$ cat src/rtl/key_pio_pkg.sv
// key_pio_pkg: register map and edge-select encodings for the key PIO
package key_pio_pkg;
    localparam logic [1:0] ADDR_DATA = 2'd0;
    localparam logic [1:0] ADDR_MASK = 2'd2;
    localparam logic [1:0] ADDR_EDGE = 2'd3;
    typedef enum logic [1:0] {
        EDGE_FALL = 2'd0,
        EDGE_RISE = 2'd1,
        EDGE_ANY  = 2'd2
    } edge_e;
endpackage

$ cat src/rtl/key_debounce.sv
// key_debounce: one channel of pin synchroniser, stability counter and accepted level
module key_debounce #(
    parameter int SYNC_STAGES     = 2,
    parameter int DEBOUNCE_CYCLES = 50000,
    parameter bit IDLE_LEVEL      = 1'b1
) (
    input  logic clk,
    input  logic reset_n,
    input  logic pin,
    output logic level
);
    localparam int CW = $clog2(DEBOUNCE_CYCLES + 1);
    logic [SYNC_STAGES-1:0] sync;
    logic [CW-1:0]          cnt;
    logic                   synced;
    assign synced = sync[SYNC_STAGES-1];
    always_ff @(posedge clk or negedge reset_n)
        if (!reset_n) begin
            sync  <= {SYNC_STAGES{IDLE_LEVEL}};
            cnt   <= '0;
            level <= IDLE_LEVEL;
        end else begin
            sync <= {sync[SYNC_STAGES-2:0], pin};
            if (synced == level)
                cnt <= '0;
            else if (cnt == CW'(DEBOUNCE_CYCLES - 1)) begin
                level <= synced;
                cnt   <= '0;
            end else
                cnt <= cnt + 1'b1;
        end
endmodule

$ cat src/rtl/key_pio_edge.sv
// key_pio_edge: Avalon-MM input PIO with debounce, edge capture, mask and IRQ
module key_pio_edge
    import key_pio_pkg::*;
#(
    parameter int WIDTH           = 4,
    parameter int SYNC_STAGES     = 2,
    parameter int DEBOUNCE_CYCLES = 50000,
    parameter int EDGE_TYPE       = 0,
    parameter bit IDLE_LEVEL      = 1'b1
) (
    input  logic             clk,
    input  logic             reset_n,
    input  logic [1:0]       address,
    input  logic             write_n,
    input  logic [WIDTH-1:0] writedata,
    output logic [WIDTH-1:0] readdata,
    output logic             irq,
    input  logic [WIDTH-1:0] in_port
);
    logic [WIDTH-1:0] level, level_d, edge_cap, irq_mask, edge_hit, clr;
    for (genvar g = 0; g < WIDTH; g++) begin : g_ch
        key_debounce #(
            .SYNC_STAGES    (SYNC_STAGES),
            .DEBOUNCE_CYCLES(DEBOUNCE_CYCLES),
            .IDLE_LEVEL     (IDLE_LEVEL)
        ) u_deb (
            .clk    (clk),
            .reset_n(reset_n),
            .pin    (in_port[g]),
            .level  (level[g])
        );
    end
    always_comb begin
        edge_hit = EDGE_TYPE == int'(EDGE_FALL) ? level_d & ~level :
                   EDGE_TYPE == int'(EDGE_RISE) ? ~level_d & level : level_d ^ level;
        clr = (!write_n && address == ADDR_EDGE) ? writedata : '0;
    end
    // a new edge is OR-ed in after the clear so it survives a coincident W1C
    always_ff @(posedge clk or negedge reset_n)
        if (!reset_n) begin
            level_d  <= {WIDTH{IDLE_LEVEL}};
            edge_cap <= '0;
            irq_mask <= '0;
            readdata <= '0;
        end else begin
            level_d  <= level;
            edge_cap <= (edge_cap & ~clr) | edge_hit;
            if (!write_n && address == ADDR_MASK)
                irq_mask <= writedata;
            readdata <= address == ADDR_DATA ? level :
                        address == ADDR_MASK ? irq_mask :
                        address == ADDR_EDGE ? edge_cap : '0;
        end
    assign irq = |(edge_cap & irq_mask);
endmodule

$ cat config.mk
export PLATFORM = asap7
export DESIGN_NAME = key_pio_edge
export DESIGN_NICKNAME = d
export VERILOG_FILES = /design/src/rtl/key_pio_pkg.sv /design/src/rtl/key_debounce.sv /design/src/rtl/key_pio_edge.sv
export SDC_FILE = /design/constraint.sdc
export NUM_CORES = 1
export LEC_CHECK = 0
export ABC_AREA = 1
export BUFFER_PORTS_ARGS = -buffer_cell BUFx2_ASAP7_75t_R
export CORE_ASPECT_RATIO = 0.75
export CORE_UTILIZATION = 49
export CORNER = BC
export DETAILED_ROUTE_END_ITERATION = 8
export PLACE_DENSITY = 0.71
export SYNTH_ARGS = -nofsm -noshare
export SYNTH_HDL_FRONTEND = slang
export SYNTH_HIERARCHICAL = 1
export SYNTH_MINIMUM_KEEP_SIZE = 0
export SYNTH_SLANG_ARGS = --single-unit
$ cat constraint.sdc
# times in ps, capacitances in fF
create_clock -name clk -period 229 [get_ports clk]
set_input_delay 45.8 -clock clk [delete_from_list [all_inputs] [get_ports clk]]
set_output_delay 45.8 -clock clk [all_outputs]
set_load 1 [all_outputs]
After elaboration in Yosys (flattened, before gate mapping):

Cells that the tools add are included.

* input bits: 13
* output and inout port bits: 5
* register bits after elaboration: 92
* logic and storage cells: 61

* equal/unequal tests: 10
* muxes and demuxes: 12
* bitwise gates (word level): 10
* add/subtract/negate cells: 4
* reductions and logical operators: 9

Operator list (number)
* $mux 16: 8
* $add 16x1->16 const B: 4
* $eq 16x16->1 const B: 4
* $mux 4: 4
* $and 4x4->4: 3
* $not 4->4: 2
* $reduce_and 2->1: 4
* $eq 1x1->1: 4
* $eq 2x2->1 const B: 2
* $not 1->1: 4
* $or 4x4->4: 1
* $reduce_or 4->1: 1
* $logic_and 1x1->1: 2
* $logic_not 2->1: 1
* $logic_not 1->1: 1

Logic depth before layout (Yosys ltp):

Gate-level depths: netlist of run 1.

* depth after elaboration: 6
* gate-level depth with buffers: 7
* gate-level depth less buffers: 7

Modules after synthesis:

The synthesis of run 1 kept the hierarchy.

By module, submodules not included
* key_debounce at g_ch[1].u_deb ...: area each 17.234 µm², cells each 131, sequential area each 7.203 µm², instances 3
* key_debounce at g_ch[0].u_deb: area each 17.321 µm², cells each 130, sequential area each 7.203 µm², instances 1
* key_pio_edge: area each 12.247 µm², cells each 82, sequential area each 6.065 µm², instances 1

Worst setup path before layout of run 1:

OpenSTA, ideal clock, no wires.

* path type: register -> register
* start: register g_ch[0].u_deb.cnt[1]
* end: register g_ch[0].u_deb.cnt[14]
* arrival time: 142.0 ps
* data required time: 213.6 ps
* setup time: 15.4 ps
* clock period less this slack: 157.4 ps
* stages on the path, launching flop included: 7
* setup slack: 71.6 ps
* buffers on the path: 0
* cells stage by stage: DFFASRHQNx1 NOR2x2 NAND2x2 INVx4 NAND2x2 OAI21x1 AOI21x1

* cells in the longest elaborated chain, start to end: 3
* elaborated cells on any way between the ends: 4
* classes of those cells: add/sub (1); eq/ne (1); mux (2)

RTL lines
* start: declaration: line key_debounce.sv:14 `logic [CW-1:0] cnt;`
* start signal: assignment: line key_debounce.sv:30 `cnt <= cnt + 1'b1;`
* $add 16x1->16 or $eq 16x16->1 (tied branches): line key_debounce.sv:30, key_debounce.sv:26
* $mux 16 *: line key_debounce.sv:26 `else if (cnt == CW'(DEBOUNCE_CYCLES - 1)) begin`
* $mux 16 *: line key_debounce.sv:24 `if (synced == level)`

Every way passes the cells marked *; elsewhere a longest branch is shown, timed or not.
A chain may end at the register's enable or synchronous reset.

Final worst setup path of run 1:

* start: register edge_cap[1]
* end: output irq

* cells in the longest elaborated chain, start to end: 2

RTL lines
* start: declaration: line key_pio_edge.sv:20 `logic [WIDTH-1:0] level, level_d, edge_cap, irq_mask, edge_hit, clr;`
* start signal: assignment: line key_pio_edge.sv:47 `edge_cap <= (edge_cap & ~clr) | edge_hit;`
* $and 4x4->4: line key_pio_edge.sv:54 `assign irq = |(edge_cap & irq_mask);`
* $reduce_or 4->1: line key_pio_edge.sv:54
* end: declaration: line key_pio_edge.sv:17 `output logic irq,`

No other way between the ends.

==> impl_metrics.csv, run 1 <==
group,metric,value,unit
min_path,hold_end,"g_ch[0].u_deb/sync[0]",
timing,worst-slew-pin-transition,94.93,ps
critical_path,r2r_end,"g_ch[3].u_deb/cnt[8]",
timing,timing.fmax,5002,MHz
min_path,min-delay-start,"in_port[0]",
power,peakVddDrop,5061,uV
yosys,post_synth.cell_area_avg,0.1343,um^2
critical_path,crit_fanout,2,
final_layout,final_cell_mix,"128 x NOR2x1, 101 x INVx1, 92 x DFFASRHQNx1, 92 x TIEHIx1, 88 x NAND2x1",
yosys,synth_seq_cells,92,
critical_path,timing.reg2reg.setup_slack,56,ps
timing,period_share,0.8729,
critical_path,r2r_worst_path_depth,5,
detailed_routing,drcViolationCount,0,
power,power.leakage,39.22,nW
global_routing,gr-total-overflow,0,
detailed_routing,route.detailed.vias_per_inst,6.109,
status,outcome,"finished clean",
final_layout,drive_gt1_frac,0.1366,
critical_path,slowest_delay,49,ps
global_routing,global_route_wire_length_before_repair,2.215,mm
critical_path,cp.buffers_inverters,2,
detailed_routing,dr.pass1.iters,4,
critical_path,start_kind,"register",
global_routing,grt_start_max_net_pins,27,
critical_path,timing.critical_path.cells,"INVx1, AOI22x1, NAND2x1, BUFx2",
clock_tree,clk_root_buffer_cell,"BUFx4",
critical_path,slowest_stage,"DFFASRHQNx1",
detailed_routing,ant_nets,0,
floorplan,core_box_area,163.8,um^2
clock_tree,cts_made_buffers,9,
clock_tree,cts.repair.resized,0,
min_path,worst_hold_path_stage_count,2,
clock_tree,clk-insertion-delay-late,50,ps
global_routing,first_global_vias,4877,
timing,timing.final.crit_period,199.9,ps
floorplan,chipWidth,16.87,um
clock_tree,cts_sink_count,92,
detailed_routing,dr_total_vias,4930,
placed_design,placement.io_buffers,17,
yosys,post_synth_instance_area,81.27,um^2
timing,setup_repair_after_global_routing_missed_its_margin,"false",
final_layout,finish.net_count,733,
critical_path,worstSetupPathType,"reg -> out",
yosys,part_of_the_yosys_area_used_for_sequential_elements,0.4291,
floorplan,num_io_pins,18,
yosys,postSynthCellCount,605,
placed_design,finalWeightedCongestion,0.5484,
critical_path,timing.critical_path.max_delay_family,"flip-flops",
detailed_routing,detail_route.wirelength,1.269,mm
power,power-per-cell-area,10250,nW/um^2
final_layout,layout.cells.most_common,"NOR2x1",
run,max_capacitance_violation_total,0,
clock_tree,postCtsHoldBufs,4,
timing,setup_tns,0,ps
clock_tree,tritoncts_clock_tree,"built",
timing,slew_viol_final,0,
clock_tree,clk_transition_reported_paths,21,ps
clock_tree,postCtsSetupBuffers,0,
timing,finalSetupViolCount,0,
clock_tree,h-tree-depth,3,
detailed_routing,drt_iter0_drc,93,
detailed_routing,post_drt_wl_per_cell,1.572,um
yosys,yosysWarnings,36,
min_path,min_path_type,"in -> reg",
power,power.total,930.6,uW
floorplan,placement_rows,41,
floorplan,dieHeight,13.15,um
floorplan,initial_core_util,0.4962,
critical_path,worstReg2RegStart,"g_ch[3].u_deb/cnt[0]",
placed_design,place.detailed.hpwl,995.9,um
yosys,yosys_cell_types,26,
global_routing,groute.usage.overall,0.07549,
critical_path,wp_data_arrival,154,ps
final_layout,syn2layout_area_growth,11.72,%
timing,rel_slew_slack,0.7033,
timing,hold_violations,0,
clock_tree,clockBufferDepth,2,
timing,clock_skew,3.608,ps
critical_path,worstPathRequired,183,ps
final_layout,antenna-diode-count,0,
floorplan,design.die.area,221.9,um^2
critical_path,critical_path.endpoint_type,"primary output",
[worst max path at each step]
stage	startpoint	end	slack, ps	cells after the start
2_1_floorplan	g_ch[0].u_deb/cnt[1]	g_ch[0].u_deb/cnt[14]	72	6
3_3_place_gp	g_ch[3].u_deb/cnt[0]	g_ch[3].u_deb/cnt[8]	63	5
3_5_place_dp	g_ch[0].u_deb/cnt[4]	g_ch[0].u_deb/cnt[8]	61	5
4_1_cts	edge_cap[1]	irq	27	4
5_1_grt	edge_cap[1]	irq	17	4
6_report	edge_cap[1]	irq	29	4
[sequential cells by signal, summed over array words and instances (netlist names)]
signal and flops:
level_d 4, edge_cap 4, readdata 4, g_ch.u_deb/cnt 64, irq_mask 4, g_ch.u_deb/level 4
g_ch.u_deb/sync 8
[final cells by class]
type | instances | area, um^2
multi-input cells | 392 | 40.50
inverters | 108 | 4.913
well taps | 82 | 2.391
clock inverters | 3 | 0.2916
flip-flops and latches | 92 | 34.88
repair buffers | 25 | 1.997
tie cells | 92 | 4.024
clock buffers | 13 | 1.793
fillers | 852 | 73.00
[kinds of logic (layout without fill, tap and decap cells)]
group	count (synthesis)	after routing	share of synthesized area
compound gates	84	84	0.1136
xor+xnor	16	16	0.03158
buf+inv	116	149	0.06979
flops	92	92	0.4291
other cells	5	92	0.002691
simple gates	292	292	0.3532
[synthesized netlist by cell type]
library cell	number	area share
OA21x2	3	0.0038
NAND3x1	20	0.039
OR2x4	1	0.0014
NOR2x1	128	0.14
INVx2	4	0.0029
INVx3	1	0.00090
TIEHIx1	5	0.0027
BUFx4f	2	0.0029
XNOR2x2	11	0.022
INVx5	1	0.0013
DFFASRHQNx1	92	0.43
NAND2x1	88	0.095
INVx4	1	0.0011
INVx1	101	0.054
AND2x2	7	0.0075
AO21x1	20	0.022
BUFx3	6	0.0065
NAND2x2	10	0.018
OR2x2	4	0.0043
NOR3x1	7	0.014
XOR2x2	5	0.0099
AND3x1	17	0.018
AOI21x1	28	0.040
NOR2x2	10	0.018
OAI21x1	31	0.044
AOI22x1	2	0.0036
[power by group]
| part | leakage (nW) | switching (mW) | internal (mW) |
|---|---|---|---|
| logic | 28.0 | 0.0782 | 0.0334 |
| clock network | 1.75 | 0.216 | 0.211 |
| registers | 9.48 | 0.0137 | 0.378 |
| total | 39.2 | 0.308 | 0.623 |
[worst reg2reg max path, stage delays in order, from the launching register on]
cell and delay (ps):
DFFASRHQNx1 56, NOR2x2 19, NAND2x2 21, NOR2x1 27, XOR2x2 30, NOR2x1 7
[layer usage]
metal | track usage | vias up | wire length (um)
M7 | 0 | - | 0
M6 | 0 | 0 | 0
M5 | 0.02025 | 0 | 25
M4 | 0.02348 | 18 | 85
M3 | 0.1423 | 197 | 611
M2 | 0.1864 | 2750 | 546
M1 | - | 1965 | -
[per-stage QoR]
stage	cell area, um^2	hold slack (ps)	util	setup WS [ps]	instances
floorplan	85.07	20.01	-	71.57	692
global placement	88.41	31.17	0.5398	62.53	787
detailed placement	88.41	31.19	0.5398	60.57	787
CTS	90.79	2.055	0.5543	26.93	807
global route	90.79	0.3603	0.5543	17.05	807
finish	90.79	4.166	0.5543	29.10	807
Power figures use the tool's default switching activity.
==> run 2: changes to the inputs <==
- CELL_PAD_IN_SITES_DETAIL_PLACEMENT: unset -> 2
- CELL_PAD_IN_SITES_GLOBAL_PLACEMENT: unset -> 2
- CORE_UTILIZATION: 49 -> 46
- PLACE_DENSITY: 0.71 -> 0.91
- REMOVE_ABC_BUFFERS: unset -> 1
- SLEW_MARGIN: unset -> 20
==> impl_metrics.csv, run 2 (synthesis results as in run 1) <==
group,metric,value,unit
status,outcome,"finished clean",
detailed_routing,route.detailed.vias_per_inst,6.226,
floorplan,design.die.area,234.4,um^2
clock_tree,clockBufferDepth,2,
timing,rel_slew_slack,0.7698,
global_routing,groute.usage.overall,0.08712,
detailed_routing,dr_total_vias,5049,
floorplan,placement_rows,42,
floorplan,dieHeight,13.51,um
floorplan,num_io_pins,18,
final_layout,final_design_instance_area_without_fill,90.61,um^2
timing,setup_tns,0,ps
power,total_switching_power,302.3,uW
min_path,min_path_type,"in -> reg",
clock_tree,clk-insertion-delay-late,51,ps
clock_tree,clk_transition_reported_paths,22,ps
detailed_routing,post_drt_wl_per_cell,1.922,um
placed_design,finalWeightedCongestion,0.5461,
detailed_routing,drt_iter0_drc,88,
detailed_routing,dr.pass1.iters,2,
clock_tree,tritoncts_clock_tree,"built",
power,power.leakage,38.87,nW
timing,hold-worst-slack,4.124,ps
power,peakVddDrop,3693,uV
final_layout,ff_latch_area,34.88,um^2
critical_path,worstSetupPathType,"reg -> out",
clock_tree,cts_sink_count,92,
final_layout,largest_reg_flops,64,
run,max_capacitance_violation_total,0,
timing,period_share,0.8780,
floorplan,initial_core_util,0.4690,
critical_path,crit_fanout,2,
placed_design,place.detailed.hpwl,1.234,mm
power,power.internal,572.8,uW
power,power.total,875.2,uW
final_layout,finish.net_count,735,
timing,post-route-worst-setup-slack,27.94,ps
timing,worst-slew-pin-transition,73.66,ps
floorplan,chipWidth,17.35,um
power,p_comb_frac,0.131,
final_layout,regMostFlops,"g_ch.u_deb/cnt",
detailed_routing,detail_route.wirelength,1.559,mm
timing,clock_skew,4.384,ps
final_layout,final_cell_mix,"128 x NOR2x1, 101 x INVx1, 92 x DFFASRHQNx1, 92 x TIEHIx1, 88 x NAND2x1",
final_layout,layout.cells.most_common,"NOR2x1",
final_layout,final_util,0.5229,
placed_design,placement.io_buffers,17,
floorplan,core_box_area,173.3,um^2
final_layout,final.fill_count,1182,
clock_tree,clk_root_buffer_cell,"BUFx4",
global_routing,global_route_wire_length_before_repair,2.614,mm
timing,timing.fmax,4974,MHz
final_layout,biggestRegsByFlops,"g_ch.u_deb/cnt x64, g_ch.u_deb/sync x8",
power,power-per-cell-area,9659,nW/um^2
global_routing,grt_start_max_net_pins,31,
detailed_routing,drcViolationCount,0,
final_layout,antenna-diode-count,0,
detailed_routing,ant_nets,0,
clock_tree,cts_made_buffers,9,
power,swShare,0.3455,
final_layout,layout.cells.non_filler,811,
clock_tree,cts.repair.resized,0,
critical_path,wp_data_arrival,155,ps
critical_path,worstPathRequired,183,ps
placed_design,detailedPlace.worstSlack,54.46,ps
timing,timing.final.crit_period,201.1,ps
global_routing,gr-total-overflow,0,
timing,hold_violations,0,
power,pwr-share-clk,0.421,
timing,slew_viol_final,0,
clock_tree,h-tree-depth,3,
critical_path,start_kind,"register",
power,power_frac_seq,0.447,
critical_path,critical_path.endpoint_type,"primary output",
timing,finalSetupViolCount,0,
placed_design,post_dp_cell_area,88.47,um^2
final_layout,multiInputGateArea,40.50,um^2
global_routing,first_global_vias,5262,
placed_design,dp_cells,789,
final_layout,syn2layout_area_growth,11.50,%
timing,setup_repair_after_global_routing_missed_its_margin,"false",
final_layout,drive_gt1_frac,0.1389,
==> run 2: changes by cell type in the layout (fill, tap and decap cells not counted), sizes merged <==
cell / previous run / this run
BUF: 38 / 40
==> run 2: power groups by stage <==
stage                     registers (mW)  logic (mW)  clock network (mW)
after floorplan                    0.402      0.0776                   0
after global placement             0.403       0.110                   0
after detailed placement           0.404       0.113                   0
after CTS                          0.392       0.115               0.378
after global routing               0.392       0.123               0.392
final                              0.391       0.115               0.369
==> run 2: final cells by class <==
type | instances | share of cell area
timing repair buffer | 27 | 0.02365
multi-input combinational | 392 | 0.4470
clock buffer | 13 | 0.01625
sequential | 92 | 0.3849
tie | 92 | 0.04441
tap | 84 | 0.02703
inverter | 108 | 0.05422
clock inverter | 3 | 0.002574
==> run 2: path summary, 6_finish.rpt <==
check                                      start               endpoint  slack, ps  depth (start not counted)
setup / recovery                     edge_cap[3]                    irq         28                          4
hold / removal                        in_port[3]  g_ch[3].u_deb/sync[0]          4                          2
setup reg to reg            g_ch[0].u_deb/cnt[4]   g_ch[0].u_deb/cnt[8]         53                          5
hold reg to reg            g_ch[1].u_deb/sync[0]  g_ch[1].u_deb/sync[1]         31                          1
max in group asynchronous                reset_n  g_ch[0].u_deb/sync[0]        155                          4
min in group asynchronous                reset_n   g_ch[2].u_deb/cnt[9]         13                          3
==> run 2: repair_timing <==
action,in CTS,in global routing
endpoints found under the hold margin,6,2
setup buffers,0,0
hold buffers,5,1
setup endpoints to repair,0,0
==> run 2: critical path: stages, from the launching register on <==
cell	delay (ps)
DFFASRHQNx1	48
INVx1	17
AOI22x1	13
NAND2x1	11
BUFx2	15
==> run 2: per-layer routing <==
| layer | up-vias | wire, um | GRT usage |
|---|---|---|---|
| M7 | - | 0 | 0 |
| M6 | 0 | 0 | 0 |
| M5 | 0 | 29 | 0.01929 |
| M4 | 24 | 64 | 0.02167 |
| M3 | 129 | 797 | 0.1831 |
| M2 | 2927 | 667 | 0.1998 |
| M1 | 1969 | - | - |
==> run 3: changes to the inputs <==
- CORE_UTILIZATION: 46 -> 43
- PLACE_DENSITY: 0.91 -> 0.86
- SYNTH_HIERARCHICAL: 1 -> unset
- SYNTH_MINIMUM_KEEP_SIZE: 0 -> unset
- clock period: 229 -> 230 ps (I/O delays scaled with it)
==> impl_metrics.csv, run 3 <==
group,metric,value,unit
floorplan,design.die.area,243.9,um^2
global_routing,first_global_vias,5145,
critical_path,worstSetupPathType,"reg -> out",
timing,rel_slew_slack,0.7219,
global_routing,gr-total-overflow,0,
global_routing,grt_start_max_net_pins,23,
timing,finalSetupViolCount,0,
placed_design,finalWeightedCongestion,0.5508,
yosys,main_flop_type_after_synthesis,"DFFASRHQNx1",
detailed_routing,wl_m2,634,um
yosys,yosysTopAreaCell,"DFFASRHQNx1",
yosys,part_of_the_yosys_area_used_for_sequential_elements,0.4385,
critical_path,wp_data_arrival,167,ps
timing,timing.final.crit_period,213.3,ps
yosys,synthArstFlopShare,1.000,
yosys,yosysWarnings,1,
yosys,post_synth_instance_area,79.53,um^2
final_layout,antenna-diode-count,0,
power,power.internal,609.3,uW
detailed_routing,drcViolationCount,0,
final_layout,final_util,0.4931,
timing,clock_skew,3.776,ps
yosys,ys_top_cells_by_area,"DFFASRHQNx1 44%, NOR2x1 13%, NAND2x1 9.5%",
final_layout,biggestRegsByFlops,"g_ch.u_deb.cnt x64, g_ch.u_deb.sync x8",
floorplan,dieHeight,13.78,um
power,power_frac_seq,0.438,
clock_tree,clockBufferDepth,2,
timing,timing.fmax,4687,MHz
clock_tree,clk_transition_reported_paths,22,ps
yosys,synth_top_cells_by_count,"120 x NOR2x1, 103 x INVx1, 92 x DFFASRHQNx1",
final_layout,largest_reg_flops,64,
yosys,synth_top_cell_area_share,0.4385,
final_layout,final_cell_mix,"120 x NOR2x1, 103 x INVx1, 92 x DFFASRHQNx1, 92 x TIEHIx1, 86 x NAND2x1",
yosys,postSynthCellCount,590,
clock_tree,cts_sink_count,92,
detailed_routing,post_drt_wl_per_cell,1.914,um
yosys,post_synth.cell_area_avg,0.1348,um^2
run,max_capacitance_violation_total,0,
yosys,synth_seq_cells,92,
detailed_routing,dr_wl_m4,65,um
timing,hold_violations,0,
final_layout,final_design_instance_area_without_fill,89.65,um^2
floorplan,core_box_area,181.8,um^2
final_layout,final.fill_count,1262,
power,p_comb_frac,0.113,
global_routing,groute.usage.overall,0.08144,
timing,slew_viol_final,0,
critical_path,worstPathRequired,184,ps
power,peakVddDrop,4131,uV
critical_path,start_kind,"register",
detailed_routing,detail_route.wirelength,1.541,mm
min_path,min_path_type,"in -> reg",
final_layout,syn2layout_area_growth,12.72,%
yosys,synthMostInstantiatedCell,"NOR2x1",
critical_path,crit_fanout,2,
power,total_switching_power,291.8,uW
global_routing,global_route_wire_length_before_repair,2.573,mm
final_layout,layout.cells.non_filler,805,
detailed_routing,dr.pass1.iters,3,
final_layout,drive_gt1_frac,0.1321,
placed_design,dp_cells,786,
clock_tree,clk_root_buffer_cell,"BUFx4",
clock_tree,cts_made_buffers,9,
power,pwr-share-clk,0.449,
yosys,yosys_cell_types,24,
floorplan,placement_rows,43,
detailed_routing,ant_nets,0,
status,outcome,"finished clean",
final_layout,finish.net_count,728,
power,power.leakage,38.80,nW
floorplan,initial_core_util,0.4374,
final_layout,layout.cells.most_common,"NOR2x1",
clock_tree,cts.repair.resized,0,
floorplan,chipWidth,17.70,um
clock_tree,postCtsSetupBuffers,0,
power,swShare,0.3238,
placed_design,placement.io_buffers,17,
detailed_routing,route.detailed.vias_per_inst,6.266,
timing,period_share,0.9276,
timing,setup_tns,0,ps
clock_tree,clk-insertion-delay-late,50,ps
final_layout,regMostFlops,"g_ch.u_deb.cnt",
critical_path,critical_path.endpoint_type,"primary output",
timing,worst-slew-pin-transition,88.99,ps
floorplan,num_io_pins,18,
detailed_routing,dr_total_vias,5044,
clock_tree,h-tree-depth,3,
detailed_routing,drt_iter0_drc,57,
timing,setup_repair_after_global_routing_missed_its_margin,"false",
placed_design,post_dp_cell_area,87.45,um^2
power,power-per-cell-area,10050,nW/um^2
placed_design,place.detailed.hpwl,1.202,mm
detailed_routing,m3_length,815,um
clock_tree,tritoncts_clock_tree,"built",
-- run 3: cell count changes after synthesis, sizes merged, moves of 5 or more --
cell and change:
NOR2 -7, NAND2 -5, NOR3 -7, AND3 +7
-- run 3: path summary, 6_finish.rpt --
kind / from / to / slack, ps / cells after the start
max: edge_cap[1] / irq / 17 / 5
min: in_port[0] / g_ch[0].u_deb.sync[0] / 4 / 2
max reg2reg: g_ch[1].u_deb.cnt[0] / g_ch[1].u_deb.cnt[15] / 52 / 6
min reg2reg: g_ch[1].u_deb.sync[0] / g_ch[1].u_deb.sync[1] / 30 / 1
max in group asynchronous: reset_n / g_ch[0].u_deb.cnt[9] / 137 / 3
min in group asynchronous: reset_n / g_ch[1].u_deb.cnt[15] / 8 / 1
-- run 3: routing by layer --
metal  GRT usage  part of all wire
M2        0.1856              0.41
M3        0.1745              0.53
M4       0.01802             0.042
M5       0.01675             0.017
M6             0                 0
M7             0                 0
-- run 3: worst max-delay path: stages, from the launching register on --
cell and delay, ps:
DFFASRHQNx1 48, INVx1 11, AO22x1 21, AOI21x1 12, OAI21x1 10, BUFx2 15
-- run 3: final cells by class --
cell class	instances	area, um^2	share of cell area
well taps	86	2.508	0.02797
flip-flops and latches	92	34.88	0.3890
repair buffers	28	2.260	0.02521
clock buffers	13	1.735	0.01935
tie cells	92	4.024	0.04489
multi-input cells	385	39.31	0.4384
clock inverters	2	0.1750	0.001952
inverters	107	4.768	0.05318
-- run 3: kinds of logic (layout without fill, tap and decap cells) --
group | after synthesis | in the layout | share of synthesized area
AND/OR/NAND/NOR | 279 | 279 | 0.3357
buffers and inverters | 112 | 150 | 0.06673
XOR/XNOR | 16 | 16 | 0.03226
AO/OA/AOI/OAI | 90 | 90 | 0.1263
other | 1 | 92 | 0.0005500
flip-flops | 92 | 92 | 0.4385
-- run 3: metrics by stage --
stage                     power (mW)  hold WS, ps  setup WS, ps
after detailed placement      0.5065        31.30         56.56
final                         0.9012        3.875         16.65
after CTS                     0.9082        2.743         14.22
after global placement        0.5045        31.56         62.79
after floorplan               0.4709        20.21         68.83
after global routing          0.9328       0.8538         6.863
-- run 3: timing repair --
| action | CTS | global route |
|---|---|---|
| hold endpoints to repair | 4 | 0 |
| setup endpoints to repair | 0 | 0 |
| hold buffers | 4 | 0 |
-- run 3: power by group through the flow --
stage / registers, mW / clock network (mW) / logic (mW)
floorplan: 0.405 / 0 / 0.0664
global placement: 0.406 / 0 / 0.0985
detailed placement: 0.407 / 0 / 0.0997
CTS: 0.395 / 0.412 / 0.102
global route: 0.396 / 0.429 / 0.108
finish: 0.395 / 0.405 / 0.101
